===== src/rtl/m_store_packer_pkg.sv =====
// m_store_packer_pkg: store op encodings, queued entry layout and packing helpers
package m_store_packer_pkg;

    typedef enum logic [1:0] {
        STORE_W   = 2'b00,
        STORE_H   = 2'b01,
        STORE_B   = 2'b10,
        STORE_RSV = 2'b11
    } store_op_e;

    typedef struct packed {
        logic [29:0] waddr;
        logic [31:0] wdata;
        logic [3:0]  be;
    } store_entry_t;

    function automatic logic store_ok(store_op_e op, logic [1:0] a);
        return (op == STORE_W) ? (a == 2'b00) : (op == STORE_H) ? !a[0] : (op == STORE_B);
    endfunction

    function automatic store_entry_t pack_store(store_op_e op, logic [31:0] addr, logic [31:0] data);
        store_entry_t e;
        e.waddr = addr[31:2];
        e.be    = (op == STORE_W) ? 4'hf : (op == STORE_H) ? (addr[1] ? 4'hc : 4'h3) : 4'b0001 << addr[1:0];
        e.wdata = (op == STORE_W) ? data : (op == STORE_H) ? {2{data[15:0]}} : {4{data[7:0]}};
        return e;
    endfunction

endpackage


===== src/rtl/m_store_packer_if.sv =====
// m_store_packer_if: request, memory-write and error signals of the store packer
interface m_store_packer_if #(parameter int DEPTH = 2);
    logic                     flush;
    logic                     in_valid;
    logic                     in_ready;
    logic [1:0]               in_op;
    logic [31:0]              in_addr;
    logic [31:0]              in_data;
    logic                     mem_valid;
    logic                     mem_ready;
    logic [31:0]              mem_addr;
    logic [31:0]              mem_wdata;
    logic [3:0]               mem_be;
    logic                     err_valid;
    logic [31:0]              err_addr;
    logic [$clog2(DEPTH):0]   count;

    modport slave (
        input  flush, in_valid, in_op, in_addr, in_data, mem_ready,
        output in_ready, mem_valid, mem_addr, mem_wdata, mem_be, err_valid, err_addr, count
    );

    modport master (
        output flush, in_valid, in_op, in_addr, in_data, mem_ready,
        input  in_ready, mem_valid, mem_addr, mem_wdata, mem_be, err_valid, err_addr, count
    );
endinterface


===== src/rtl/m_store_fifo.sv =====
// m_store_fifo: in-order queue of packed stores with flush; head output is zero when empty
module m_store_fifo
    import m_store_packer_pkg::*;
#(
    parameter int DEPTH = 2
) (
    input  logic                   clk,
    input  logic                   reset_n,
    input  logic                   flush,
    input  logic                   push,
    input  logic                   pop,
    input  store_entry_t           din,
    output store_entry_t           dout,
    output logic [$clog2(DEPTH):0] count
);
    localparam int AW = $clog2(DEPTH);

    store_entry_t   mem [DEPTH];
    logic [AW-1:0]  wr_ptr;
    logic [AW-1:0]  rd_ptr;

    // storage needs no reset: the head is masked to zero whenever the queue is empty
    always_ff @(posedge clk) begin
        if (push) mem[wr_ptr] <= din;
    end

    // pointers wrap naturally at the power-of-two depth; flush empties the queue
    always_ff @(posedge clk or negedge reset_n) begin
        if (!reset_n) begin
            wr_ptr <= '0;
            rd_ptr <= '0;
            count  <= '0;
        end else if (flush) begin
            wr_ptr <= '0;
            rd_ptr <= '0;
            count  <= '0;
        end else begin
            if (push) wr_ptr <= wr_ptr + 1'b1;
            if (pop)  rd_ptr <= rd_ptr + 1'b1;
            count <= count + {{AW{1'b0}}, push} - {{AW{1'b0}}, pop};
        end
    end

    assign dout = (count != '0) ? mem[rd_ptr] : '0;
endmodule


===== src/rtl/m_store_packer.sv =====
// m_store_packer: narrows SW/SH/SB stores to byte lanes, rejects misaligned/reserved ops, queues toward memory
module m_store_packer
    import m_store_packer_pkg::*;
#(
    parameter int DEPTH = 2
) (
    input  logic             clk,
    input  logic             reset_n,
    m_store_packer_if.slave  bus
);
    localparam int CW = $clog2(DEPTH) + 1;
    localparam logic [CW-1:0] FULL = CW'(DEPTH);

    store_entry_t entry;
    store_entry_t head;
    logic         ok;
    logic         accept;
    logic         push;
    logic         pop;

    // lane packing and alignment check of the incoming request
    always_comb begin
        entry = pack_store(store_op_e'(bus.in_op), bus.in_addr, bus.in_data);
        ok    = store_ok(store_op_e'(bus.in_op), bus.in_addr[1:0]);
    end

    assign bus.in_ready  = !bus.flush && (bus.count < FULL || (bus.mem_valid && bus.mem_ready));
    assign accept        = bus.in_valid && bus.in_ready;
    assign push          = accept && ok;
    assign pop           = bus.mem_valid && bus.mem_ready && !bus.flush;
    assign bus.mem_valid = bus.count != '0;
    assign bus.mem_addr  = {head.waddr, 2'b00};
    assign bus.mem_wdata = head.wdata;
    assign bus.mem_be    = head.be;

    // rejected requests still handshake; they raise a one-cycle pulse and record their address
    always_ff @(posedge clk or negedge reset_n) begin
        if (!reset_n) begin
            bus.err_valid <= 1'b0;
            bus.err_addr  <= '0;
        end else begin
            bus.err_valid <= accept && !ok;
            if (accept && !ok) bus.err_addr <= bus.in_addr;
        end
    end

    m_store_fifo #(.DEPTH(DEPTH)) u_fifo (
        .clk     (clk),
        .reset_n (reset_n),
        .flush   (bus.flush),
        .push    (push),
        .pop     (pop),
        .din     (entry),
        .dout    (head),
        .count   (bus.count)
    );
endmodule


===== src/flat_wrapper.sv =====
// flat-port wrapper written by rule: the top's interface ports become plain ports
module m_store_packer_flat import m_store_packer_pkg::*;
#(
    parameter int DEPTH = 2
)
  (clk, reset_n, bus_flush, bus_in_valid, bus_in_op, bus_in_addr, bus_in_data, bus_mem_ready, bus_in_ready, bus_mem_valid, bus_mem_addr, bus_mem_wdata, bus_mem_be, bus_err_valid, bus_err_addr, bus_count);
  m_store_packer_if #(.DEPTH(DEPTH)) bus_i ();
  input  logic clk;
  input  logic reset_n;
  input wire logic [$bits(bus_i.flush)-1:0] bus_flush;
  input wire logic [$bits(bus_i.in_valid)-1:0] bus_in_valid;
  input wire logic [$bits(bus_i.in_op)-1:0] bus_in_op;
  input wire logic [$bits(bus_i.in_addr)-1:0] bus_in_addr;
  input wire logic [$bits(bus_i.in_data)-1:0] bus_in_data;
  input wire logic [$bits(bus_i.mem_ready)-1:0] bus_mem_ready;
  output wire logic [$bits(bus_i.in_ready)-1:0] bus_in_ready;
  output wire logic [$bits(bus_i.mem_valid)-1:0] bus_mem_valid;
  output wire logic [$bits(bus_i.mem_addr)-1:0] bus_mem_addr;
  output wire logic [$bits(bus_i.mem_wdata)-1:0] bus_mem_wdata;
  output wire logic [$bits(bus_i.mem_be)-1:0] bus_mem_be;
  output wire logic [$bits(bus_i.err_valid)-1:0] bus_err_valid;
  output wire logic [$bits(bus_i.err_addr)-1:0] bus_err_addr;
  output wire logic [$bits(bus_i.count)-1:0] bus_count;
  assign bus_i.flush = bus_flush;
  assign bus_i.in_valid = bus_in_valid;
  assign bus_i.in_op = bus_in_op;
  assign bus_i.in_addr = bus_in_addr;
  assign bus_i.in_data = bus_in_data;
  assign bus_i.mem_ready = bus_mem_ready;
  assign bus_in_ready = bus_i.in_ready;
  assign bus_mem_valid = bus_i.mem_valid;
  assign bus_mem_addr = bus_i.mem_addr;
  assign bus_mem_wdata = bus_i.mem_wdata;
  assign bus_mem_be = bus_i.mem_be;
  assign bus_err_valid = bus_i.err_valid;
  assign bus_err_addr = bus_i.err_addr;
  assign bus_count = bus_i.count;
  m_store_packer #(.DEPTH(DEPTH)) u_core (.clk(clk), .reset_n(reset_n), .bus(bus_i));
endmodule

===== config.mk =====
export PLATFORM = ihp-sg13g2
export DESIGN_NAME = m_store_packer_flat
export DESIGN_NICKNAME = d
export VERILOG_FILES = /design/src/rtl/m_store_packer_pkg.sv /design/src/rtl/m_store_packer_if.sv /design/src/rtl/m_store_fifo.sv /design/src/rtl/m_store_packer.sv /design/src/flat_wrapper.sv
export SDC_FILE = /design/constraint.sdc
export NUM_CORES = 1
export LEC_CHECK = 0
export BUFFER_PORTS_ARGS = -buffer_cell sg13g2_buf_2
export CAP_MARGIN = 5
export CORE_ASPECT_RATIO = 1.75
export CORE_UTILIZATION = 45
export CTS_CLUSTER_SIZE = 7
export DETAILED_ROUTE_END_ITERATION = 10
export HOLD_SLACK_MARGIN = 0.15
export PLACE_DENSITY = 0.69
export SYNTH_ARGS = -nofsm -noshare
export SYNTH_HDL_FRONTEND = slang
export SYNTH_SLANG_ARGS = --single-unit

===== constraint.sdc =====
create_clock -name clk -period 1.5 [get_ports clk]
set_input_delay 0.3 -clock clk [delete_from_list [all_inputs] [get_ports clk]]
set_output_delay 0.3 -clock clk [all_outputs]
set_load 0.1 [all_outputs]

* Word-level counts from Yosys, hierarchy flattened
Memories as Yosys holds them, arrays and structs flattened. Index checks and enable logic that the tools add are counted.
Word-level totals: register bits 37, bits in latches 0, bits in writable memories 132, memory bits (read-only) 0, bits of input ports 71, output and inout port bits 105, logic and storage cells 44, memories kept 1
Memory list:
- u_core.u_fifo.mem | depth 2, bits a word 66, rd ports 1, clocked after Yosys merged registers in 0, wr ports 1, line m_store_fifo.sv:18 | store_entry_t mem [DEPTH];
Cells by class: add/subtract/negate cells 4, multipliers 0, divide/modulo/power cells 0, order comparisons 1, eq/ne operators 2, shift-type cells 1, mux-type cells 15, bitwise gates (word level) 0, reduce and logical (&&, ||, !) cells 15
Operators by type and width (number):
- $mux W66 | 1
- $mux W32 | 2
- $mux W4 | 3
- $mux W1 | 8
- $logic_and A1 B1 Y1 | 6
- $reduce_bool A2 Y1 | 3
- $logic_not A2 Y1 | 2
- $shl A1 B2 Y4 const A | 1
- $logic_not A1 Y1 | 3
- $add A1 B1 Y1 const B | 2
- $add A2 B1 Y2 | 1
- $eq A2 B1 Y1 const B | 1
- $eq A2 B2 Y1 const B | 1
- $lt A2 B2 Y1 const B | 1
- $mux W2 | 1
- $sub A2 B1 Y2 | 1
- $logic_or A1 B1 Y1 | 1

* Longest topological paths before layout
Gate-level depths: netlist of the first run.
depth after elaboration 9, gate-level depth with buffers 9, mapped depth without buffers 5

* Cells and area by module
Synthesis of the first run repeated with hierarchy kept, for this count alone.
Unflattened totals: cells, all modules 644, area, all modules 14665.6 µm²
Modules (own cells, without submodules):
- m_store_fifo | instances 1, cells an instance 521, area each 11601.2 µm²
- m_store_packer | instances 1, cells an instance 123, area each 3064.4 µm²

* Worst setup path after synthesis of the first run
Ideal clock, no wire load.
kind register -> register, from register u_core.u_fifo.count[1], to memory u_core.u_fifo.mem[1][53] (netlist name), library setup time 0.118 ns, data arrival time 1.898 ns, required time 1.382 ns, slack -0.516 ns, stages on the path, launching flop included 7, path buffers 3, clock period less this slack 2.016 ns, cells stage by stage dfrbpq_1 -> a21oi_1 -> nand4_1 -> buf_2 -> buf_8 -> buf_8 -> mux2_1
On the way: cells in the longest elaborated chain, start to end 8, elaborated cells on any way between the ends 9, those cells by class 1 x order compare; 2 x mux; 6 x reduce/logical
RTL lines:
- start, declared | line m_store_fifo.sv:14 | output logic [$clog2(DEPTH):0] count
- start signal, assigned | line m_store_fifo.sv:40 | count <= count + {{AW{1'b0}}, push} - {{AW{1'b0}}, pop};
- parallel branches: the longest is 2 deep, another holds $lt A2 B2 Y1
- $logic_or A1 B1 Y1 (*) | line m_store_packer.sv:27 | assign bus.in_ready = !bus.flush && (bus.count < FULL || (bus.mem_valid && bus.mem_ready));
- $logic_and A1 B1 Y1 (*) | line m_store_packer.sv:27
- named net bus_in_ready | line flat_wrapper.sv:16 | output wire logic [$bits(bus_i.in_ready)-1:0] bus_in_ready;
- $logic_and A1 B1 Y1 (*) | line m_store_packer.sv:28 | assign accept = bus.in_valid && bus.in_ready;
- $logic_and A1 B1 Y1 (*) | line m_store_packer.sv:29 | assign push = accept && ok;
- $mux W1 (*) | line m_store_fifo.sv:24 | if (push) mem[wr_ptr] <= din;
- $mux W1 (not written as such) (*) | line m_store_fifo.sv:24
- end, declared | line m_store_fifo.sv:18
Mark *: on every way through the listed nets, which the timed path passes.

* Final worst setup path of the first run
from register u_core.u_fifo.rd_ptr, to output bus_mem_addr[24]
On the way: cells in the longest elaborated chain, start to end 2
RTL lines:
- start, declared | line m_store_fifo.sv:20 | logic [AW-1:0] rd_ptr;
- start signal, assigned | line m_store_fifo.sv:39 | if (pop) rd_ptr <= rd_ptr + 1'b1;
- $mem_v2 Z2 W66
- $mux W66 | line m_store_fifo.sv:44 | assign dout = (count != '0) ? mem[rd_ptr] : '0;
- end, declared | line flat_wrapper.sv:18 | output wire logic [$bits(bus_i.mem_addr)-1:0] bus_mem_addr;
Every way passes these cells.

==> impl_results.md, run 1 <==
* Die width at approximately 170 µm
* Net Sw Frac at roughly 23%
* Fin crit period at 1463 ps
* CP Data Required Time at 1200 ps
* Rel. slew slack at approximately nine tenths
* Cell Area, Placed at around 0.019 mm²
* Critical hold path startpoint: bus_in_data[2]
* DR pass1 iterations at 4
* Total of max-cap violations at 0
* Final Instance Area at 0.02235 mm²
* Input/output buffers at 173
* Int Pwr at 11.71 mW
* Max Root-Sink Buffers at 3
* Metal4 wire length at 347 µm
* Setup crit start kind: flop
* Die Height at 271.9 µm
* Cells after Synth at roughly 730
* CTS Root Cell: buf_8
* NumNets Final at 1,243
* Pre-CTS setup slack at -58.34 ps
* WL per Instance at 25.77 µm
* Worst setup path startpoint: u_core.u_fifo.rd_ptr
* Peak VDD IR at 12.78 mV
* Pins over their fanout limit at 1
* WL Metal2 at between 15,000 and 20,000 µm
* Routed wl Metal3 at ~13,000 µm
* Fillers at ~1,300
* Clock share of power at 30.8%
* Vias per cell at 5.207
* Synth cell types at 23
* Clock latency on the worst-skew pair at between 300 and 400 ps
* Post-DP HPWL at around 23,000 µm
* Endpoints failing setup at 0
* Worst EP arrival at between 1000 and 1500 ps
* Initial antenna violation count at 0
* Die Footprint at 0.04634 mm²
* CTS tree: done
* Outcome: finished, violations left
* Number of I/O pins at 176
* Share of cells above drive strength 1 at a little under a third
* Sequential share of power at 50.4%
* Max Fclk at about 700 MHz
* Clk pin slew, worst setup/hold paths at 30 ps
* Yosys warns at 1
* Slew Limit Fails at 0
* Vias at between 6,000 and 7,000
* Endpoints failing hold at 0
* Flops & latches, synth at 169
* Reg-to-Reg Start: u_core.u_fifo.count[1]
* Most common cell after layout, fill and taps aside: dfrbpq_1
* Post-synthesis sequential area ratio at 57.35%
* GP Congestion at 0.5723
* Gate power share at 18.9%
* N_taps at 0
* # diodes at 0
* NetSw at 3.475 mW
* FP Rows at 62
* First-pass GRT wire length at approximately 45,000 µm
* DRT antenna net count at 0
* Area delta synth->final at 54.85%
* Fin crit share at 97.52%
* H-tree levels at 5
* CP max FO at 7
* CTS sink cnt at 169
* Largest net degree at the start of global routing at 17
* Top Metal Used: Metal4
* GRT Util Overall at 8.773%
* CP endpoint kind: primary output
* Total core area at 0.03161 mm²
* Skew final at around 14 ps
* Crit Path Class: flop to primary output
* Pleak at 834.9 nW
* Total CTS buffers at 49
* RSZ-0062 raised after global routing: true
* Syn Area/Cell at a little under 20 µm²
* Vias in the first global route at between 6,000 and 7,000
* Worst-Margin Slew at around 270 ps
* Worst Setup Slack, final at roughly 37 ps
* Total grt overflow at 0
* Hold Crit Class: primary input to flop
* Initial core utilization at 45.67%
* Most frequent cells in the layout: 166 x dfrbpq_1, 135 x mux2_1, 132 x tiehi
* Initial DRC Count at 220
* Pwr per Cell Area at 679.4 mW/mm²
* Drt drc at 0
* Final WL at 30,440 µm
* Synthesized cell area at 0.01444 mm²
* Failing checks: fanout limit
==> sequential cells by signal, summed over array words and instances (netlist names) <==
name                  flops
u_core.bus.err_addr      32
u_core.bus.err_valid      1
u_core.u_fifo.count       2
u_core.u_fifo.rd_ptr      1
u_core.u_fifo.mem       132
u_core.u_fifo.wr_ptr      1
==> routing by layer <==
| layer | vias up | global-route usage [%] |
|---|---|---|
| Metal4 | 0 | 0 |
| Metal5 | - | 0 |
| Metal3 | 63 | 13.18 |
| Metal1 | 3370 | - |
| Metal2 | 2716 | 22.89 |
==> logic make-up after synthesis <==
group / synth area share (%)
flip-flops: 57.35
AND/OR/NAND/NOR: 11.84
other: 0.1006
AO/OA/AOI/OAI: 8.974
XOR/XNOR: 0.1006
buffers and inverters: 4.663
multiplexers: 16.97
==> worst paths after layout <==
path                                            end  slack (ps)  depth (start not counted)
setup / recovery                   bus_mem_addr[24]          40                          6
hold / removal              u_core.u_fifo.mem[0][6]         180                          2
setup reg to reg           u_core.u_fifo.mem[1][65]         250                          6
hold reg to reg            u_core.u_fifo.mem[1][18]         280                          2
max in group asynchronous   u_core.bus.err_addr[31]         970                          2
min in group asynchronous   u_core.bus.err_addr[10]         190                          1
==> cell usage after synthesis <==
library cell / n / share of area (%)
a21o_1: 2 / 0.18
a21oi_1: 100 / 6.3
and2_1: 1 / 0.063
buf_1: 33 / 1.7
buf_2: 5 / 0.31
buf_4: 14 / 1.4
buf_8: 6 / 0.98
dfrbpq_1: 169 / 57
inv_1: 8 / 0.30
mux2_1: 135 / 17
nand2_1: 113 / 5.7
nand2b_1: 77 / 4.8
nand3_1: 1 / 0.063
nand4_1: 2 / 0.15
nor2_1: 5 / 0.25
nor2b_1: 9 / 0.57
nor4_1: 1 / 0.075
o21ai_1: 40 / 2.5
or2_1: 1 / 0.063
or3_1: 1 / 0.088
tiehi: 1 / 0.050
tielo: 1 / 0.050
xnor2_1: 1 / 0.10
==> timing repair <==
item,CTS,global route
endpoints found under the setup margin,63,60
pin swaps,15,20
endpoints found under the hold margin,101,4
resized for setup,67,37
hold buffers,36,2
setup buffers,0,14
==> final cells by class <==
| cell class | count | area, µm² | share of cell area, % |
|---|---|---|---|
| clock inverter | 9 | 48.99 | 0.2192 |
| sequential | 169 | 8285 | 37.06 |
| timing repair buffer | 321 | 5636 | 25.21 |
| multi-input combinational | 489 | 5848 | 26.16 |
| clock buffer | 51 | 1519 | 6.794 |
| inverter | 8 | 45.36 | 0.2029 |
| tie | 134 | 972.5 | 4.351 |
==> stage by stage <==
stage / utilization [%] / instances / setup TNS [ps] / hold slack [ps] / power [mW]
3_3_place_gp: 61.08 / 1069 / 0 / 272.3 / 10.32
5_1_grt: 70.72 / 1181 / -707.6 / 156.8 / 15.70
4_1_cts: 69.11 / 1165 / -93.41 / 152.0 / 15.19
3_5_place_dp: 61.08 / 1069 / -372.1 / 276.6 / 10.37
2_1_floorplan: - / 858 / -757.0 / 262.7 / 9.516
6_report: 70.72 / 1181 / 0 / 184.4 / 15.19
==> critical path: stages, from the launching register on <==
cell and delay (ps):
dfrbpq_2 200, buf_8 100, buf_16 80, buf_16 70, nand2b_1 100, a21oi_2 120
buf_16 120
==> power by group through the flow <==
| stage | Clock [mW] | Sequential (mW) | Combinational [mW] |
|---|---|---|---|
| global placement | 0 | 7.69 | 2.64 |
| global route | 4.94 | 7.73 | 3.03 |
| detailed placement | 0 | 7.70 | 2.67 |
| finish | 4.67 | 7.65 | 2.87 |
| CTS | 4.73 | 7.66 | 2.80 |
| floorplan | 0 | 8.22 | 1.29 |
(Power assumes the default switching activity.)
==> inputs of run 2 (changes only) <==
- CTS_CLUSTER_SIZE: 7 -> 6
- PLACE_DENSITY: 0.69 -> 0.71
- clock period: 1.5 -> 1.28 ns (I/O delays scaled with it)
==> run 2 against run 1 <==
Compared with the run above: the run ends with fanout limit, setup timing unresolved; power rose by 20%; sequential share of layout area shrank 2.2 points; clock skew fell by 5.1 ps; register-to-register slack worse by 210 ps; wire length is 18% higher; clock-buffer cell count fell by 2; sequential power rose by 18%; clock power up 18%; combinational power up 27%; flip-flop and latch count unchanged; critical path type unchanged; largest cell class unchanged.
==> impl_results.md, run 2 (synthesized netlist as in run 1, its figures left out) <==
* Die Height at 271.9 µm
* CTS tree: done
* Hold path endpoint: u_core.u_fifo.count[1]
* Fin crit period at 1512 ps
* Biggest regs: u_core.u_fifo.mem (132), u_core.bus.err_addr (32), u_core.u_fifo.count (2)
* FP Rows at 62
* # diodes at 0
* Drt drc at 0
* Fin crit share at 118.1%
* Peak VDD IR at between 7 and 8 mV
* Post-Layout Cell Count at 1,199
* DR pass1 iterations at 4
* Die width at 170.4 µm
* Max Root-Sink Buffers at 3
* Initial antenna violation count at 0
* Rel. slew slack at between 80% and 90%
* Worst-Margin Slew at around 280 ps
* Area of the multi-input gates at 0.005935 mm²
* Vias at 6,532
* Total grt overflow at 0
* Most common cell after layout, fill and taps aside: dfrbpq_1
* Crit Path Class: flop to primary output
* Input/output buffers at 173
* Crit Reg-Reg Endpoint: u_core.bus.err_addr[13]
* Hold Crit Class: primary input to flop
* Worst hold stages at 4
* Failing checks: fanout limit, setup timing
* Cell Chain, Critical Path: buf_1 -> buf_8 -> buf_2 -> nand2b_1 -> a21oi_2 -> buf_16
* Vias per cell at 5.448
* Worst Setup Slack, final at -232.1 ps
* Number of I/O pins at 176
* RSZ-0062 raised after global routing: true
* Share of cells above drive strength 1 at around a third
* Largest net degree at the start of global routing at 17
* Hold slack at around 130 ps
* Die Footprint at 0.04634 mm²
* Final WL at 35,810 µm
* Area delta synth->final at 64.84%
* Reg-to-Reg Start: u_core.u_fifo.count[1]
* NumNets Final at 1,263
* GP Congestion at 0.5664
* Fillers at between 1,000 and 1,500
* GRT Util Overall at under 10%
* FF-to-FF path depth at 7
* First-pass GRT wire length at 51,090 µm
* CP max FO at 7
* Final Instance Area at 0.02380 mm²
* Slew Limit Fails at 0
* Outcome: finished, violations left
* Total core area at 0.03161 mm²
* Initial DRC Count at roughly 310
* H-tree levels at 5
* Post-DP HPWL at 24,930 µm
* Slowest CP cell: dfrbpq_2
* Cell Area, Placed at 0.02036 mm²
* Vias in the first global route at roughly 6,800
* CP endpoint kind: primary output
* Pwr per Cell Area at 765.2 mW/mm²
* Endpoints failing hold at 0
* Skew final at 9.071 ps
* Pre-CTS setup slack at -106.5 ps
* FF/Latch Area at 0.008285 mm²
* Clk pin slew, worst setup/hold paths at 30 ps
* R2R Setup Slk at 40 ps
* Total of max-cap violations at 0
* Pins over their fanout limit at 1
* CTS sink cnt at 169
* CP delay by family, top: buffers and inverters
* Clock latency on the worst-skew pair at between 300 and 400 ps
* CP Data Required Time at 1020 ps
* Setup crit start kind: flop
* WL per Instance at roughly 30 µm
* CP bufs+invs at 4
* Initial core utilization at 45.67%
* DRT antenna net count at 0
* Worst EP arrival at approximately 1300 ps
* Pleak at 795.9 nW
* Critical hold path startpoint: bus_mem_ready
* Placed cell count at 1,079
* Most frequent cells in the layout: 166 x dfrbpq_1, 135 x mux2_1, 132 x tiehi
* Crit-path max cell delay at 210 ps
* CTS Root Cell: buf_8
* Max Fclk at 661.3 MHz
* Pwr Total at 18.21 mW
* N_taps at 0
* Total CTS buffers at 49
* Endpoints failing setup at between 60 and 70
* Max reg flops at 132
* Most flop-heavy register: u_core.u_fifo.mem
[run 2: worst reg2reg max path: stages, from the launching register on]
cell and delay (ps):
dfrbpq_2 200, buf_8 80, a21oi_2 150, buf_1 110
nand3_1 150, buf_4 140, buf_1 120, mux2_1 160
[run 2: cell type report]
class | instances | share of cell area, %
Tie cell | 134 | 4.087
Sequential cell | 169 | 34.82
Multi-Input combinational cell | 489 | 24.94
Inverter | 8 | 0.2440
Clock buffer | 49 | 6.321
Clock inverter | 9 | 0.2059
Timing Repair Buffer | 341 | 29.39
[run 2: layer usage]
layer	global-route usage, %	routed length [µm]	up-vias
Metal1	-	-	3404
Metal2	26.72	20920	3014
Metal3	14.11	13910	114
Metal5	0	0	-
Metal4	0.3397	985	0
[run 2: metrics by stage]
step / utilization, % / TNS (ps)
6_report: 75.28 / -9628
5_1_grt: 75.28 / -16200
4_1_cts: 73.19 / -12650
3_5_place_dp: 64.40 / -5568
3_3_place_gp: 64.40 / -2532
2_1_floorplan: - / -20540
[run 2: power by group]
| group | internal, mW | switching (mW) |
|---|---|---|
| combinational | 1.56 | 2.08 |
| clock | 3.73 | 1.81 |
| sequential | 8.60 | 0.440 |
| total | 13.9 | 4.33 |
[run 2: how the worst max path moves through the flow]
stage                           start                       end  slack [ps]  cells past startpoint
4_1_cts          u_core.u_fifo.rd_ptr         bus_mem_wdata[25]        -230                      6
2_1_floorplan  u_core.u_fifo.count[1]  u_core.u_fifo.mem[1][53]        -170                      6
3_5_place_dp             bus_in_op[1]   u_core.bus.err_addr[20]        -110                      9
3_3_place_gp             bus_in_op[1]   u_core.bus.err_addr[30]        -100                      9
5_1_grt          u_core.u_fifo.rd_ptr          bus_mem_addr[25]        -320                      6
6_report         u_core.u_fifo.rd_ptr          bus_mem_addr[25]        -230                      6
[run 2: timing repair]
action / in CTS / in global routing
cloned: 0 / 0
resized for setup: 64 / 56
endpoints found under the setup margin: 68 / 220
hold buffers: 42 / 0
setup buffers: 8 / 17
endpoints found under the hold margin: 112 / 0
pin swaps: 47 / 28
==> inputs of run 3 (changes only) <==
- ABC_AREA: not set -> 1
==> run 3 against run 2 <==
Compared with the run above: the flow still finishes with violations (fanout limit, setup timing); worst setup slack improved by 40 ps; largest cell class unchanged; final cell count rose by 14%; die area barely moved; critical path type unchanged; largest power group unchanged; register-to-register slack got worse by 70 ps.
==> impl_results.md, run 3 <==
* Outcome: finished, violations left
* Failing checks: fanout limit, setup timing
* Placed cell count at 1,243
* Worst hold stages at 5
* Most flop-heavy register: u_core.u_fifo.mem
* Worst setup path startpoint: u_core.u_fifo.rd_ptr
* CTS Root Cell: buf_8
* Die Height at 271.9 µm
* Die Footprint at 0.04633 mm²
* Vias per cell at 5.376
* Post-DP HPWL at 25,100 µm
* CP Data Required Time at 1020 ps
* Pins over their fanout limit at 1
* Clock latency on the worst-skew pair at 370 ps
* Final WL at 35,290 µm
* CP max FO at 8
* DRT antenna net count at 0
* Initial DRC Count at ~420
* Largest net degree at the start of global routing at 17
* Total core area at 0.03161 mm²
* Slew Limit Fails at 0
* Initial core utilization at 45.66%
* Reg-to-Reg Start: u_core.u_fifo.count[1]
* Fillers at 1,185
* Most common cell after layout, fill and taps aside: o21ai_1
* Drt drc at 0
* Max Fclk at about 680 MHz
* Die width at between 150 and 200 µm
* Endpoints failing setup at 74
* Main synth FF type: dfrbpq_1
* Flops & latches, synth at roughly 170
* Vias at 7,365
* Area contributors post-synth: dfrbpq_1 57%, o21ai_1 11%, a21oi_1 7.9%, nand2_1 5.8%, inv_1 4.3%
* Crit Reg-Reg Endpoint: u_core.bus.err_addr[26]
* CP endpoint kind: primary output
* Post-Layout Cell Count at between 1,000 and 1,500
* DR pass1 iterations at 4
* Critical hold path startpoint: bus_in_data[16]
* Synth cell types at 24
* Worst Setup Slack, final at -192.1 ps
* Peak VDD IR at 56.85 mV
* Clk pin slew, worst setup/hold paths at 30 ps
* Pleak at roughly 810 nW
* Input/output buffers at 173
* Setup crit start kind: flop
* N_taps at 0
* Hold Crit Class: primary input to flop
* CTS tree: done
* Top cells by count, synth: 172 x o21ai_1, 169 x dfrbpq_1, 126 x a21oi_1
* Share of cells above drive strength 1 at 29.05%
* Max reg flops at 132
* Worst EP arrival at 1220 ps
* R2R Setup Slk at -30 ps
* Fin crit period at 1472 ps
* Most common cell in the netlist: o21ai_1
* Total of max-cap violations at 0
* First-pass GRT wire length at approximately 54,000 µm
* Post-synthesis sequential area ratio at 57.36%
* Max Root-Sink Buffers at 3
* Pwr per Cell Area at 796.9 mW/mm²
* Most frequent cells in the layout: 172 x o21ai_1, 166 x dfrbpq_1, 132 x tiehi
* Core Util, Final at 74.89%
* Synthesized cell area at between 0.01 and 0.015 mm²
* RSZ-0062 raised after global routing: true
* # diodes at 0
* Endpoints failing hold at 0
* Cells after Synth at 869
* FF-to-FF path depth at 10
* Number of I/O pins at 176
* Total CTS buffers at slightly below 50
* Rel. slew slack at 90.10%
* H-tree levels at 5
* WL per Instance at 25.76 µm
* Yosys warns at 1
* CTS sink cnt at 169
* Worst-Margin Slew at 248.2 ps
* Vias in the first global route at 7,499
* NumNets Final at about 1,400
* Initial antenna violation count at 0
* Dominant cell type by area after synthesis: dfrbpq_1
* Skew final at just over 20 ps
* Area delta synth->final at 64.01%
* Fin crit share at 115.0%
* Top-area cell type share of the netlist area at 57.36%
* Syn Area/Cell at 16.61 µm²
* Crit Path Class: flop to primary output
* GP Congestion at 0.5662
* Hold path endpoint: u_core.u_fifo.mem[1][20]
* FP Rows at 62
* Total grt overflow at 0
* GRT Util Overall at about a tenth
* Biggest regs: u_core.u_fifo.mem (132), u_core.bus.err_addr (32), u_core.u_fifo.count (2)
## run 3: cell count changes after synthesis, sizes merged, moves of 6 or more
cell    previous run  this run
a21oi            100       126
nor2b              9         3
mux2             135        24
inv                8       116
buf               58        64
nand2b            77         1
nor2               5        66
o21ai             40       172
## run 3: layout make-up
type | count | area [µm²] | area share [%]
sequential | 169 | 8285 | 35.00
multi-input combinational | 518 | 5004 | 21.14
timing repair buffer | 375 | 7218 | 30.49
clock buffer | 49 | 1504 | 6.354
clock inverter | 9 | 48.99 | 0.2069
tie | 134 | 972.5 | 4.108
inverter | 116 | 640.5 | 2.706
## run 3: worst max path at each step
stage	cells after the start	end	slack, ps
6_report	6	bus_mem_addr[26]	-190
4_1_cts	6	bus_mem_wdata[14]	-190
3_3_place_gp	8	u_core.u_fifo.mem[0][30]	-60
5_1_grt	7	bus_mem_wdata[23]	-290
2_1_floorplan	6	bus_mem_addr[10]	-40
3_5_place_dp	13	u_core.bus.err_addr[26]	-400
## run 3: logic make-up (layout without fill, tap and decap cells)
logic type / Yosys count / in the layout / synth area share, %
xor gates and xnor gates: 1 / 1 / 0.1006
DFF: 169 / 169 / 57.36
muxes: 24 / 24 / 3.017
buffers and inverters: 180 / 549 / 10.51
other: 2 / 134 / 0.1006
and+or+nand+nor: 191 / 191 / 9.881
AOI/OAI and AO/OA: 302 / 302 / 19.03
## run 3: what timing repair did
item,CTS,global route
setup buffers,11,20
cloned,0,0
setup endpoints to repair,74,113
pin swaps,2,7
resized for setup,62,32
hold buffers,40,0
hold endpoints to repair,107,0
## run 3: metrics by stage
stage	worst slack (ps)	power [mW]	hold WS [ps]	cell area (µm²)	TNS [ps]
global route	-288.0	19.50	160.6	23670	-18820
detailed placement	-396.7	13.06	280.1	20490	-3433
CTS	-186.5	18.81	150.9	23280	-9576
finish	-192.1	18.86	175.4	23670	-9110
global placement	-58.46	12.94	276.7	20480	-112.7
floorplan	-37.84	11.67	281.4	15850	-1268
## run 3: routing by layer
layer   wire, µm  up-vias  part of all wire, %  GRT usage (%)
Metal4      1192        3                  3.4         0.2912
Metal5        19        -                0.054              0
Metal1         -     3838                    -              -
Metal3     13880      162                   39          14.19
Metal2     20200     3362                   57          28.15
## run 3: worst max-delay path, stage by stage, from the launching register on
cell,delay (ps)
dfrbpq_2,230
buf_16,110
buf_16,80
buf_8,90
o21ai_1,170
a21oi_2,90
buf_16,110
## run 3: power breakdown
group,internal (mW),total (mW),switching (mW)
combinational,1.56,3.96,2.40
clock,3.73,5.55,1.83
sequential,8.95,9.35,0.402
total,14.2,18.9,4.63
